[src/rtl/fifo_pkg.sv]
// Shared FIFO definitions: default geometry, operation encoding and a count-width helper.
package fifo_pkg;

    localparam int unsigned DEFAULT_DATA_WIDTH = 32;
    localparam int unsigned DEFAULT_DEPTH      = 8;

    // {write_accept, read_accept} for one clock edge
    typedef enum logic [1:0] {
        OP_IDLE  = 2'b00,
        OP_READ  = 2'b01,
        OP_WRITE = 2'b10,
        OP_BOTH  = 2'b11
    } fifo_op_e;

    // Occupancy counter must hold 0..depth inclusive.
    function automatic int unsigned count_width(input int unsigned depth);
        return $clog2(depth) + 1;
    endfunction

endpackage

[src/rtl/fifo_sync_mem.sv]
// FIFO storage array: one synchronous write port, one asynchronous read port.
module fifo_sync_mem #(
    parameter int unsigned DATA_WIDTH = 32,
    parameter int unsigned DEPTH      = 8,
    parameter int unsigned ADDR_WIDTH = 3
) (
    input  logic                  i_clock,
    input  logic                  i_wr_en,
    input  logic [ADDR_WIDTH-1:0] i_wr_addr,
    input  logic [DATA_WIDTH-1:0] i_wr_data,
    input  logic [ADDR_WIDTH-1:0] i_rd_addr,
    output logic [DATA_WIDTH-1:0] o_rd_data
);

    logic [DATA_WIDTH-1:0] r_mem [DEPTH];

    always_ff @(posedge i_clock) begin
        if (i_wr_en) begin
            r_mem[i_wr_addr] <= i_wr_data;
        end
    end

    assign o_rd_data = r_mem[i_rd_addr];

endmodule

[src/rtl/fifo_sync.sv]
// Single-clock parametrised FIFO with threshold flags, occupancy count and sticky error flags.
// Define FIFO_SYNC_FWFT_EN for first-word-fall-through read mode; default is registered read.
module fifo_sync
    import fifo_pkg::*;
#(
    parameter int unsigned DATA_WIDTH          = DEFAULT_DATA_WIDTH,
    parameter int unsigned DEPTH               = DEFAULT_DEPTH,
    parameter int unsigned ALMOST_FULL_THRESH  = 6,
    parameter int unsigned ALMOST_EMPTY_THRESH = 2
) (
    input  logic                    clock,
    input  logic                    reset,
    input  logic [DATA_WIDTH-1:0]   data,
    input  logic                    write_enable,
    input  logic                    read_enable,
    output logic [DATA_WIDTH-1:0]   q,
    output logic                    fifo_full,
    output logic                    fifo_empty,
    output logic                    almost_full,
    output logic                    almost_empty,
    output logic [$clog2(DEPTH):0]  count,
    output logic                    overflow,
    output logic                    underflow
);

    localparam int unsigned ADDR_WIDTH = $clog2(DEPTH);
    localparam int unsigned CNT_WIDTH  = count_width(DEPTH);

    localparam logic [CNT_WIDTH-1:0] FULL_CNT = CNT_WIDTH'(DEPTH);
    localparam logic [CNT_WIDTH-1:0] AF_CNT   = CNT_WIDTH'(ALMOST_FULL_THRESH);
    localparam logic [CNT_WIDTH-1:0] AE_CNT   = CNT_WIDTH'(ALMOST_EMPTY_THRESH);

    logic [ADDR_WIDTH-1:0] r_wr_ptr;
    logic [ADDR_WIDTH-1:0] r_rd_ptr;
    logic [CNT_WIDTH-1:0]  r_count;
    logic                  r_overflow;
    logic                  r_underflow;

    logic                  w_read_accept;
    logic                  w_write_accept;
    logic [CNT_WIDTH-1:0]  w_count_next;
    logic [DATA_WIDTH-1:0] w_rd_data;
    fifo_op_e              w_op;

    // Flags decode the registered count only, so no enable-to-flag path exists.
    assign fifo_full    = (r_count == FULL_CNT);
    assign fifo_empty   = (r_count == '0);
    assign almost_full  = (r_count >= AF_CNT);
    assign almost_empty = (r_count <= AE_CNT);
    assign count        = r_count;
    assign overflow     = r_overflow;
    assign underflow    = r_underflow;

    assign w_read_accept  = read_enable && !fifo_empty;
    assign w_write_accept = write_enable && (!fifo_full || w_read_accept);
    assign w_op           = fifo_op_e'({w_write_accept, w_read_accept});

    always_comb begin
        w_count_next = r_count;
        case (w_op)
            OP_WRITE: w_count_next = r_count + CNT_WIDTH'(1);
            OP_READ:  w_count_next = r_count - CNT_WIDTH'(1);
            default:  w_count_next = r_count;
        endcase
    end

    always_ff @(posedge clock) begin
        if (reset) begin
            r_wr_ptr    <= '0;
            r_rd_ptr    <= '0;
            r_count     <= '0;
            r_overflow  <= 1'b0;
            r_underflow <= 1'b0;
        end else begin
            if (w_write_accept) begin
                r_wr_ptr <= r_wr_ptr + ADDR_WIDTH'(1);
            end
            if (w_read_accept) begin
                r_rd_ptr <= r_rd_ptr + ADDR_WIDTH'(1);
            end
            r_count     <= w_count_next;
            r_overflow  <= r_overflow  | (write_enable && !w_write_accept);
            r_underflow <= r_underflow | (read_enable  && !w_read_accept);
        end
    end

    fifo_sync_mem #(
        .DATA_WIDTH (DATA_WIDTH),
        .DEPTH      (DEPTH),
        .ADDR_WIDTH (ADDR_WIDTH)
    ) u_mem (
        .i_clock   (clock),
        .i_wr_en   (w_write_accept && !reset),
        .i_wr_addr (r_wr_ptr),
        .i_wr_data (data),
        .i_rd_addr (r_rd_ptr),
        .o_rd_data (w_rd_data)
    );

`ifdef FIFO_SYNC_FWFT_EN
    assign q = w_rd_data;
`else
    logic [DATA_WIDTH-1:0] r_q;

    always_ff @(posedge clock) begin
        if (reset) begin
            r_q <= '0;
        end else if (w_read_accept) begin
            r_q <= w_rd_data;
        end
    end

    assign q = r_q;
`endif

endmodule

[config.mk]
export PLATFORM = asap7
export DESIGN_NAME = fifo_sync
export DESIGN_NICKNAME = d
export VERILOG_FILES = /design/src/rtl/fifo_pkg.sv /design/src/rtl/fifo_sync_mem.sv /design/src/rtl/fifo_sync.sv
export SDC_FILE = /design/constraint.sdc
export NUM_CORES = 1
export LEC_CHECK = 0
export BUFFER_PORTS_ARGS = -buffer_cell BUFx4_ASAP7_75t_R
export CELL_PAD_IN_SITES_DETAIL_PLACEMENT = 0
export CELL_PAD_IN_SITES_GLOBAL_PLACEMENT = 1
export CORE_MARGIN = 0.5
export CORE_UTILIZATION = 53
export CORNER = BC
export DETAILED_ROUTE_END_ITERATION = 10
export GPL_TIMING_DRIVEN = 1
export PLACE_DENSITY = 0.89
export SLEW_MARGIN = 20
export SYNTH_ARGS = -nofsm -noshare
export SYNTH_HDL_FRONTEND = slang
export SYNTH_SLANG_ARGS = --single-unit
export TNS_END_PERCENT = 20
[constraint.sdc]
# times in ps, capacitances in fF
create_clock -name clock -period 500 [get_ports clock]
set_input_delay 25 -clock clock [delete_from_list [all_inputs] [get_ports clock]]
set_output_delay 25 -clock clock [all_outputs]
set_load 5 [all_outputs]
==> results of run 1 <==
==> synthesized netlist by cell type (2+ instances only) <==
cell type / instances
DFFHQNx1: 300
NAND2x1: 227
INVx1: 173
NOR2x1: 164
OA211x2: 132
AO21x1: 110
OA21x2: 97
AO21x2: 84
BUFx2: 55
AND3x1: 37
OR4x1: 33
BUFx3: 26
BUFx6f: 21
AND2x2: 14
BUFx12f: 9
XNOR2x2: 6
AND4x1: 4
OR5x1: 4
AND5x1: 3
OR3x1: 2
==> metal layers <==
metal  vias up  global-route usage [%]
M7           -                       0
M6           0                       0
M5           0                    1.68
M4          91                    1.86
M3         530                    20.9
M2        6860                    25.7
M1        5132                       -
==> sequential cells by signal, summed over array words and instances, names as in the netlist <==
signal / count
count: 4
overflow: 1
q: 32
r_rd_ptr: 3
r_wr_ptr: 3
u_mem.r_mem: 256
underflow: 1
==> logic make-up (layout without fill, tap and decap cells) <==
family	after synthesis	in the layout
AND/OR/NAND/NOR	490	490
AO/OA/AOI/OAI	428	428
flip-flops	300	300
buffers and inverters	285	389
XOR/XNOR	7	7
adder cells (fa/ha/maj)	1	1
==> where the power goes <==
part,switching [mW],leakage [nW],internal (mW)
combinational,0.419,90.3,0.496
clock,0.316,6.09,0.354
sequential,0.175,43.2,1.25
total,0.909,140,2.10
==> cells in the final DEF, fill, tap and decap left out, types with 2 or more instances in the layout <==
cell type  count
DFFHQNx1     299
NAND2x1      227
INVx1        173
NOR2x1       164
OA211x2      132
AO21x1       110
OA21x2        97
AO21x2        84
BUFx2         83
BUFx4         82
AND3x1        37
OR4x1         33
BUFx8         30
AND2x2        14
XNOR2x2        6
BUFx3          5
BUFx4f         4
BUFx6f         4
AND5x2         3
OR5x2          3
INVx3          3
BUFx16f        3
AND4x1         2
AND4x2         2
OR3x1          2
==> through the flow <==
step	worst slack, ps	instances	utilization, %
floorplan	237	1511	-
global placement	183	1628	53.9
detailed placement	178	1628	53.9
CTS	203	1753	57.3
global route	189	1757	57.7
finish	193	1757	57.7
==> worst max-delay path by stage <==
stage / start / end / slack, ps / cells past startpoint
2_1_floorplan: count[0] / count[2] / 237 / 10
5_1_grt: count[0] / u_mem.r_mem[5][29] / 189 / 5
3_3_place_gp: reset / u_mem.r_mem[4][6] / 183 / 5
3_5_place_dp: reset / u_mem.r_mem[4][5] / 178 / 5
4_1_cts: count[0] / u_mem.r_mem[3][7] / 203 / 5
6_report: count[0] / u_mem.r_mem[5][3] / 193 / 5
==> area by class of cell <==
type	instances	area (um^2)
inverter	174	7.63
sequential	300	87.5
timing repair buffer	158	15.1
clock inverter	3	0.219
tap	142	4.14
fill	1874	156
multi-input combinational	926	90.1
clock buffer	54	7.32
==> worst max-delay path: stages, from the launching register on <==
cell      delay (ps)
DFFHQNx1          55
AND3x1            21
AO31x2            20
OR5x2            107
NAND2x1           32
OA21x2            20
==> repair_timing <==
item	in CTS	in global routing
hold buffers	68	0
hold endpoints to repair	258	0
setup buffers	0	0
gates resized for setup	0	0
setup endpoints to repair	0	0
==> qor.yml, run 1 <==
synth-warning-count: 1
drc: 0
top_layer: "M5"
dieArea_um2: 410
cts-root-buf: "BUFx4"
ff2ff_setup_slack_ps: 193
port-buffer-count: 77
finClkSkew_ps: 4.31
fp.dieW_um: 20.2
drt_wl_total_mm: 3.47
hold_start: "data[0]"
cts_tree: "built"
worst_slew_pin_slew_ps: 261
vias_per_cell: 7.18
hold_class: "input pin to flip-flop"
period_needed_ps: 307
fmax_ghz: 3.26
finalNetCount: 1632
synth-compound-area-share_pct: 22.6
n_antenna_cell: 0
drive_above_1_share_pct: 34.9
routedWlPerCell_um: 1.97
timing.max_cap.violations: 0
finalSetupTns_ps: 0
clock_sinks: 300
grt_max_degree: 65
synth_simple_gate_area_share_pct: 22.3
synth-seq-cells: 300
synthArstFlopShare_pct: 0
drt-m2-wl_mm: 1.50
num_vias: 12600
p_per_area_mw_per_mm2: 14200
syn2layout_area_growth_pct: 7.98
place_area_um2: 198
clk_latency_ps: 71
r2r-start: "count[0]"
ioPinCount: 78
synthTopCellsByArea: "DFFHQNx1, NAND2x1, OA211x2"
rr_worst_depth: 5
dr.pass1.iters: 3
wl_m3_mm: 1.66
grt_pass1_vias: 11500
min_period_over_period_pct: 61.3
finalSetupViolCount: 0
arrival_ps: 366
synth-adder-area-share_pct: 0.104
yosysSeqAreaShare_pct: 44.6
numCtsBuffers: 35
hold_violations: 0
syn_nets: 1548
required_ps: 559
rows: 71
grt_use_total_pct: 10.3
post_synth_num_cell_types: 30
whs_endpoint: "u_mem.r_mem[1][0]"
crit_fanout: 64
outcome: "finished clean"
place_hpwl_mm: 1.94
synth.avg_cell_area_um2: 0.130
stdcell_area_um2: 212
die_h_um: 20.2
slew_violations: 0
start_util_pct: 53.4
total_power_mw: 3.01
core_area_um2: 367
ys.flop_type: "DFFHQNx1"
cts.path.max_buffers: 3
netlist.area_leader.share_pct: 44.6
ir_drop_mv: 3.18
worstReg2RegEnd: "u_mem.r_mem[5][3]"
clk_pin_slew_ps: 13
synthesis.area_um2: 196
final_antenna_net_count: 0
whs_path_depth: 4
p_leak_nw: 140
worstSetupEndpointType: "flip-flop"
max_slew_margin_pct: 18.4
grt_pass1_wl_mm: 5.59
wl_m4_um: 233
synth_comb_area_leader: "compound AO/OA/AOI/OAI gates"
grt_overflow: 0
whs_ps: 5.54
place.gp.congestion: 0.519
critPathKind: "flip-flop to flip-flop"
yosysTopAreaCell: "DFFHQNx1"
syn_inst: 1511
start_kind: "flip-flop"
h-tree-depth: 2
drtIter0Drc: 290
rsz0062_at_grt: "false"
synth_xor_area_share_pct: 0.572
Power figures use the tool's default switching activity.
==> run 2: changes to the inputs <==
--- a/config.mk
+++ b/config.mk
@@ -9,11 +9,11 @@
 export CELL_PAD_IN_SITES_DETAIL_PLACEMENT = 0
 export CELL_PAD_IN_SITES_GLOBAL_PLACEMENT = 1
 export CORE_MARGIN = 0.5
-export CORE_UTILIZATION = 53
+export CORE_UTILIZATION = 44
 export CORNER = BC
 export DETAILED_ROUTE_END_ITERATION = 10
 export GPL_TIMING_DRIVEN = 1
-export PLACE_DENSITY = 0.89
+export PLACE_DENSITY = 0.79
 export SLEW_MARGIN = 20
 export SYNTH_ARGS = -nofsm -noshare
 export SYNTH_HDL_FRONTEND = slang
==> constraint.sdc (replaced) <==
# times in ps, capacitances in fF
create_clock -name clock -period 280 [get_ports clock]
set_input_delay 14 -clock clock [delete_from_list [all_inputs] [get_ports clock]]
set_output_delay 14 -clock clock [all_outputs]
set_load 5 [all_outputs]
==> run 2 against run 1 <==
Net effect:
- non-clock buffer count is 89 higher
- clock-buffer cell count is 11 higher
- wire length increased by 8.3%
- design area grew 4.6%
- sequential share of layout area down 1.8 points
- clock power up 120%
- register-to-register slack got worse by 170 ps
- power rose by 91%
- global-route usage shrank 0.94 points
- die area increased by 19%
- worst hold slack about the same
- utilization is 7.7 points lower
- largest cell class unchanged
==> qor.yml, run 2 (synthesis results as in run 1) <==
outcome: "finished clean"
drt-m2-wl_mm: 1.69  # +13%
top_register: "u_mem.r_mem"
cts_tree: "built"
dr.pass1.iters: 4  # +1
drtIter0Drc: 272  # -6.2%
drt_wl_total_mm: 3.76  # +8.3%
h-tree-depth: 2  # unchanged
critical_path.slowest_cell: "OR5x2"
grt_max_degree: 82  # +26%
min_period_over_period_pct: 90.8  # +30 points
numCtsBuffers: 37  # +5.7%
worst_slew_pin_slew_ps: 177  # -84.2 ps
place.gp.congestion: 0.533  # +2.6%
clk_latency_ps: 73  # +2 ps
drive_above_1_share_pct: 38.6  # +3.8 points
port-buffer-count: 77  # unchanged
filler_cell_count: 2302  # +23%
dieArea_um2: 489  # +19%
period_needed_ps: 254  # -52.2 ps
finalNetCount: 1723  # +5.6%
crit_fanout: 64  # unchanged
place_area_um2: 202  # +1.9%
drc: 0  # unchanged
place_hpwl_mm: 2.24  # +16%
vias_per_cell: 6.93  # -3.5%
timing.max_cap.violations: 0  # unchanged
clock_sinks: 300  # unchanged
finClkSkew_ps: 4.27  # -0.0371 ps
die_h_um: 22.1  # +9.3%
grt_pass1_vias: 11800  # +2.3%
ioPinCount: 78  # unchanged
critPathBufInv: 3  # +3
clk_pin_slew_ps: 12  # about the same
critical_path.top_delay_family: "simple AND/OR/NAND/NOR gates"
syn2layout_area_growth_pct: 13.0
fmax_ghz: 3.93  # +21%
grt_use_total_pct: 9.35  # -0.94 points
p_per_area_mw_per_mm2: 25900  # +83%
wl_m3_mm: 1.75  # +5.4%
final_antenna_net_count: 0  # unchanged
hold_class: "input pin to flip-flop"
worstSetupEndpointType: "flip-flop"
finalSetupTns_ps: 0  # unchanged
max_slew_margin_pct: 44.7  # +26 points
final_cells: 1870  # +6.4%
rows: 78  # +9.9%
required_ps: 344  # -216 ps
slew_violations: 0  # unchanged
wl_m4_um: 225  # -3.4%
finalSetupViolCount: 0  # unchanged
cts-root-buf: "BUFx4"
start_util_pct: 44.3  # -9.2 points
p_leak_nw: 148  # +6.3%
stdcell_area_um2: 222  # +4.6%
num_vias: 13000  # +2.7%
critPathKind: "flip-flop to flip-flop"
hold_violations: 0  # unchanged
ir_drop_mv: 7.21  # +130%
slowest_delay_ps: 40  # -67 ps
final_common_cell: "DFFHQNx1"
largest_reg_flops: 256  # unchanged
start_kind: "flip-flop"
total_power_mw: 5.75  # +91%
arrival_ps: 318  # -48 ps
layout_common_cells: "DFFHQNx1, NAND2x1, INVx1"
core_area_um2: 444  # +21%
path_cells: "BUFx3, AND3x1, AO31x2, OR5x2, BUFx6f, NAND2x1, OA21x2, BUFx2"
grt_overflow: 0  # unchanged
fp.dieW_um: 22.1  # +9.3%
routedWlPerCell_um: 2.01  # +1.8%
rsz0062_at_grt: "false"
dp.cells: 1668  # +2.5%
grt_pass1_wl_mm: 5.92  # +6.0%
cts.path.max_buffers: 3  # unchanged
n_antenna_cell: 0  # unchanged
[run 2: changes by cell type in the layout (fill, tap and decap cells not counted), sizes merged]
cell	before	now
INV	177	176
BUF	212	312
[run 2: tightest hold or removal path: stages]
cell    delay [ps]
BUFx2           10
BUFx2           12
BUFx4           17
BUFx2           19
AO21x1          17
[run 2: area by class of cell]
class | count | area (um^2) | share of cell area [%]
tap | 156 | 4.55 | 2.05
clock buffer | 65 | 9.83 | 4.43
inverter | 174 | 7.63 | 3.44
multi-input combinational | 926 | 90.1 | 40.6
clock inverter | 2 | 0.146 | 0.0657
sequential | 300 | 87.5 | 39.5
timing repair buffer | 247 | 22.0 | 9.94
[run 2: power breakdown]
group / switching (mW) / internal [mW]
sequential: 0.266 / 2.23
combinational: 0.819 / 0.961
clock: 0.599 / 0.876
total: 1.68 / 4.07
[run 2: final timing paths]
path	start	end	slack [ps]	cells after the start
worst max register to register	count[0]	u_mem.r_mem[7][21]	26	8
worst min register to register	u_mem.r_mem[7][18]	u_mem.r_mem[7][18]	45	2
worst max-delay path	count[0]	u_mem.r_mem[7][21]	26	8
worst min-delay path	data[30]	u_mem.r_mem[6][30]	6	5
[run 2: per-stage QoR]
step           setup slack, ps  hold slack (ps)  util (%)
6_report                  25.6             5.56      50.0
5_1_grt                   18.2            0.952      50.0
4_1_cts                   40.3             1.45      50.0
3_5_place_dp              36.8             40.9      45.5
3_3_place_gp              36.7             41.1      45.5
2_1_floorplan             17.2             17.6         -
[run 2: metal layers]
| metal | up-vias | GRT usage, % | part of all wire [%] |
|---|---|---|---|
| M5 | 0 | 2.01 | 2.2 |
| M3 | 494 | 18.4 | 47 |
| M4 | 104 | 1.80 | 6.0 |
| M1 | 5322 | - | - |
| M7 | - | 0 | 0 |
| M6 | 0 | 0 | 0 |
| M2 | 7035 | 23.5 | 45 |
[run 2: timing repair]
action,in CTS,in global routing
hold buffers,135,0
hold endpoints to repair,260,0
gates resized for setup,0,0
setup buffers,0,0
==> run 3: changes to the inputs <==
--- a/config.mk
+++ b/config.mk
@@ -5,15 +5,16 @@
 export SDC_FILE = /design/constraint.sdc
 export NUM_CORES = 1
 export LEC_CHECK = 0
+export ABC_AREA = 1
 export BUFFER_PORTS_ARGS = -buffer_cell BUFx4_ASAP7_75t_R
 export CELL_PAD_IN_SITES_DETAIL_PLACEMENT = 0
 export CELL_PAD_IN_SITES_GLOBAL_PLACEMENT = 1
 export CORE_MARGIN = 0.5
-export CORE_UTILIZATION = 44
+export CORE_UTILIZATION = 45
 export CORNER = BC
 export DETAILED_ROUTE_END_ITERATION = 10
 export GPL_TIMING_DRIVEN = 1
-export PLACE_DENSITY = 0.79
+export PLACE_DENSITY = 0.81
 export SLEW_MARGIN = 20
 export SYNTH_ARGS = -nofsm -noshare
 export SYNTH_HDL_FRONTEND = slang
==> run 3 against run 2 <==
Net effect:
- worst hold slack got worse by 0.98 ps
- wire length rose by 29%
- cell count grew 24%
- register-to-register slack about the same
- combinational power grew 60%
- utilization down 0.96 points
- synthesized cell count increased by 35%
- fmax decreased by 0.30%
==> qor.yml, run 3 <==
dieArea_um2: 597  # +22%
routedWlPerCell_um: 2.09  # +4.1%
path_cells: "INVx5, NAND2x2, NOR2x2, AOI21x1, AND3x4, BUFx24, AOI21x1, NOR2x2"
clk_latency_ps: 67  # -5 ps
cts-root-buf: "BUFx8"
h-tree-depth: 1  # -1
yosysTopAreaCell: "DFFHQNx1"
finalNetCount: 2166  # +26%
fp.dieW_um: 24.4  # +10%
crit_start: "count[3]"
critPathBufInv: 2  # -1
syn_nets: 2076  # +34%
synth-warning-count: 1  # unchanged
vias_per_cell: 7.04  # +1.6%
required_ps: 336  # -8 ps
hold_class: "input pin to flip-flop"
whs_path_depth: 5  # unchanged
fmax_ghz: 3.92  # -0.30%
final_antenna_net_count: 0  # unchanged
cts.path.max_buffers: 3  # unchanged
layout_common_cells: "DFFHQNx1, AOI21x1, NOR2x1"
synthesis.area_um2: 247  # +26%
synth.avg_cell_area_um2: 0.121  # -6.7%
port-buffer-count: 77  # unchanged
core_area_um2: 543  # +22%
yosysSeqAreaShare_pct: 35.4  # -9.2 points
drt_wl_total_mm: 4.84  # +29%
r2r-start: "count[3]"
outcome: "finished clean"
worstSetupEndpointType: "flip-flop"
grt_pass1_wl_mm: 7.68  # +30%
drive_above_1_share_pct: 21.5  # -17 points
place_hpwl_mm: 2.96  # +32%
rows: 86  # +10%
ff2ff_setup_slack_ps: 25  # about the same
filler_cell_count: 2770  # +20%
ir_drop_mv: 6.45  # -10%
whs_ps: 4.58  # -0.984 ps
top_register: "u_mem.r_mem"
clock_sinks: 300  # unchanged
slew_violations: 0  # unchanged
synthArstFlopShare_pct: 0  # unchanged
p_leak_nw: 163  # +9.7%
critPathKind: "flip-flop to flip-flop"
n_antenna_cell: 0  # unchanged
max_slew_margin_pct: 54.9  # +10 points
drtIter0Drc: 230  # -15%
hold_violations: 0  # unchanged
syn_inst: 2039  # +35%
path_depth: 8  # unchanged
slowest_delay_ps: 58  # +19 ps
rr_worst_depth: 8  # unchanged
place.gp.congestion: 0.532  # about the same
dr.pass1.iters: 4  # unchanged
ys.flop_type: "DFFHQNx1"
netlist.area_leader.share_pct: 35.4  # -9.2 points
min_period_over_period_pct: 91.1  # +0.27 points
worst_slew_pin_slew_ps: 144  # -32.7 ps
syn2layout_area_growth_pct: 7.80
clk_pin_slew_ps: 14  # +2 ps
grt_max_degree: 111  # +35%
start_util_pct: 45.5  # +1.2 points
critical_path.slowest_cell: "DFFHQNx1"
die_h_um: 24.4  # +10%
period_needed_ps: 255  # +0.755 ps
crit_fanout: 69  # +7.8%
synth.most_common_cell: "DFFHQNx1"
grt_overflow: 0  # unchanged
ioPinCount: 78  # unchanged
synthTopCellsByArea: "DFFHQNx1, AOI21x1, NOR2x1"
grt_pass1_vias: 15400  # +30%
worstReg2RegEnd: "u_mem.r_mem[2][2]"
cts_tree: "built"
num_vias: 16300  # +26%
finalSetupViolCount: 0  # unchanged
p_per_area_mw_per_mm2: 24900  # -3.8%
crit_end: "u_mem.r_mem[2][2]"
arrival_ps: 311  # -7 ps
finalSetupTns_ps: 0  # unchanged
start_kind: "flip-flop"
rsz0062_at_grt: "false"
yosys-top-cells-count: "DFFHQNx1, NOR2x1, AOI21x1"
numCtsBuffers: 18  # -51%
finClkSkew_ps: 6.25  # +1.98 ps
critical_path.top_delay_family: "simple AND/OR/NAND/NOR gates"
post_synth_num_cell_types: 27  # -10%
drc: 0  # unchanged
timing.max_cap.violations: 0  # unchanged
cts_setup_buffers: 0  # unchanged
grt_use_total_pct: 9.94  # +0.58 points
synth-seq-cells: 300  # unchanged
final_common_cell: "DFFHQNx1"
largest_reg_flops: 256  # unchanged
==> run 3: cell types whose count changed after synthesis, moves of 66 or more <==
cell,change
AO21x1,+115
NAND2x1,-66
NOR2x1,+130
NOR2x2,+104
OA211x2,-131
BUFx2,+76
INVx1,+101
AOI21x1,+293
AO21x2,-84
==> run 3: logic make-up after synthesis <==
logic type | Yosys count | synth area share, %
adders and majority gates | 1 | 0.0826
AOI/OAI and AO/OA | 598 | 25.3
buffers and inverters | 463 | 12.2
DFF | 300 | 35.4
xor gates and xnor gates | 5 | 0.325
and+or+nand+nor | 672 | 26.7
==> run 3: stage by stage <==
stage	utilization, %	setup slack (ps)	area, um^2	instances	total power [mW]
2_1_floorplan	-	41.9	247	2039	5.01
3_3_place_gp	45.9	41.0	249	2148	5.34
3_5_place_dp	45.9	39.1	249	2148	5.37
4_1_cts	49.0	34.4	266	2313	6.67
5_1_grt	49.0	24.8	266	2313	6.84
6_report	49.0	24.9	266	2313	6.64
==> run 3: tightest hold or removal path: cells and delay by family <==
family                 cells  cell delay, ps
AOI/OAI and AO/OA          1              13
buffers and inverters      3              42
and+or+nand+nor            1              14
==> run 3: worst min path at each step <==
stage                               endpoint         start  slack [ps]
after floorplan                     overflow  write_enable          30
after global placement    u_mem.r_mem[0][12]      data[12]          39
after detailed placement  u_mem.r_mem[0][12]      data[12]          40
after CTS                          underflow   read_enable           2
after global routing               underflow   read_enable           3
final                              underflow   read_enable           5
==> run 3: metal layers <==
metal  global-route usage (%)  wire [um]  vias up
M6                          0          0        0
M5                       1.38        102        0
M7                          0          0        -
M2                       23.7       1920     8925
M4                       1.21        348      100
M1                          -          -     6575
M3                       21.5       2470      684
==> run 3: cell type report <==
class,count,area (um^2),area share [%]
tap,172,5.02,1.88
inverter,275,12.2,4.57
sequential,300,87.5,32.9
multi-input combinational,1276,130,48.8
clock buffer,29,7.00,2.63
clock inverter,3,0.496,0.186
timing repair buffer,258,24.2,9.09
==> run 3: where the power goes <==
group,switching [mW],internal [mW]
clock,0.603,0.695
sequential,0.198,2.29
combinational,1.60,1.26
==> run 3: timing repair <==
item	in CTS	in global routing
hold buffers	133	0
hold endpoints to repair	273	0
resized for setup	0	0
endpoints found under the setup margin	0	0
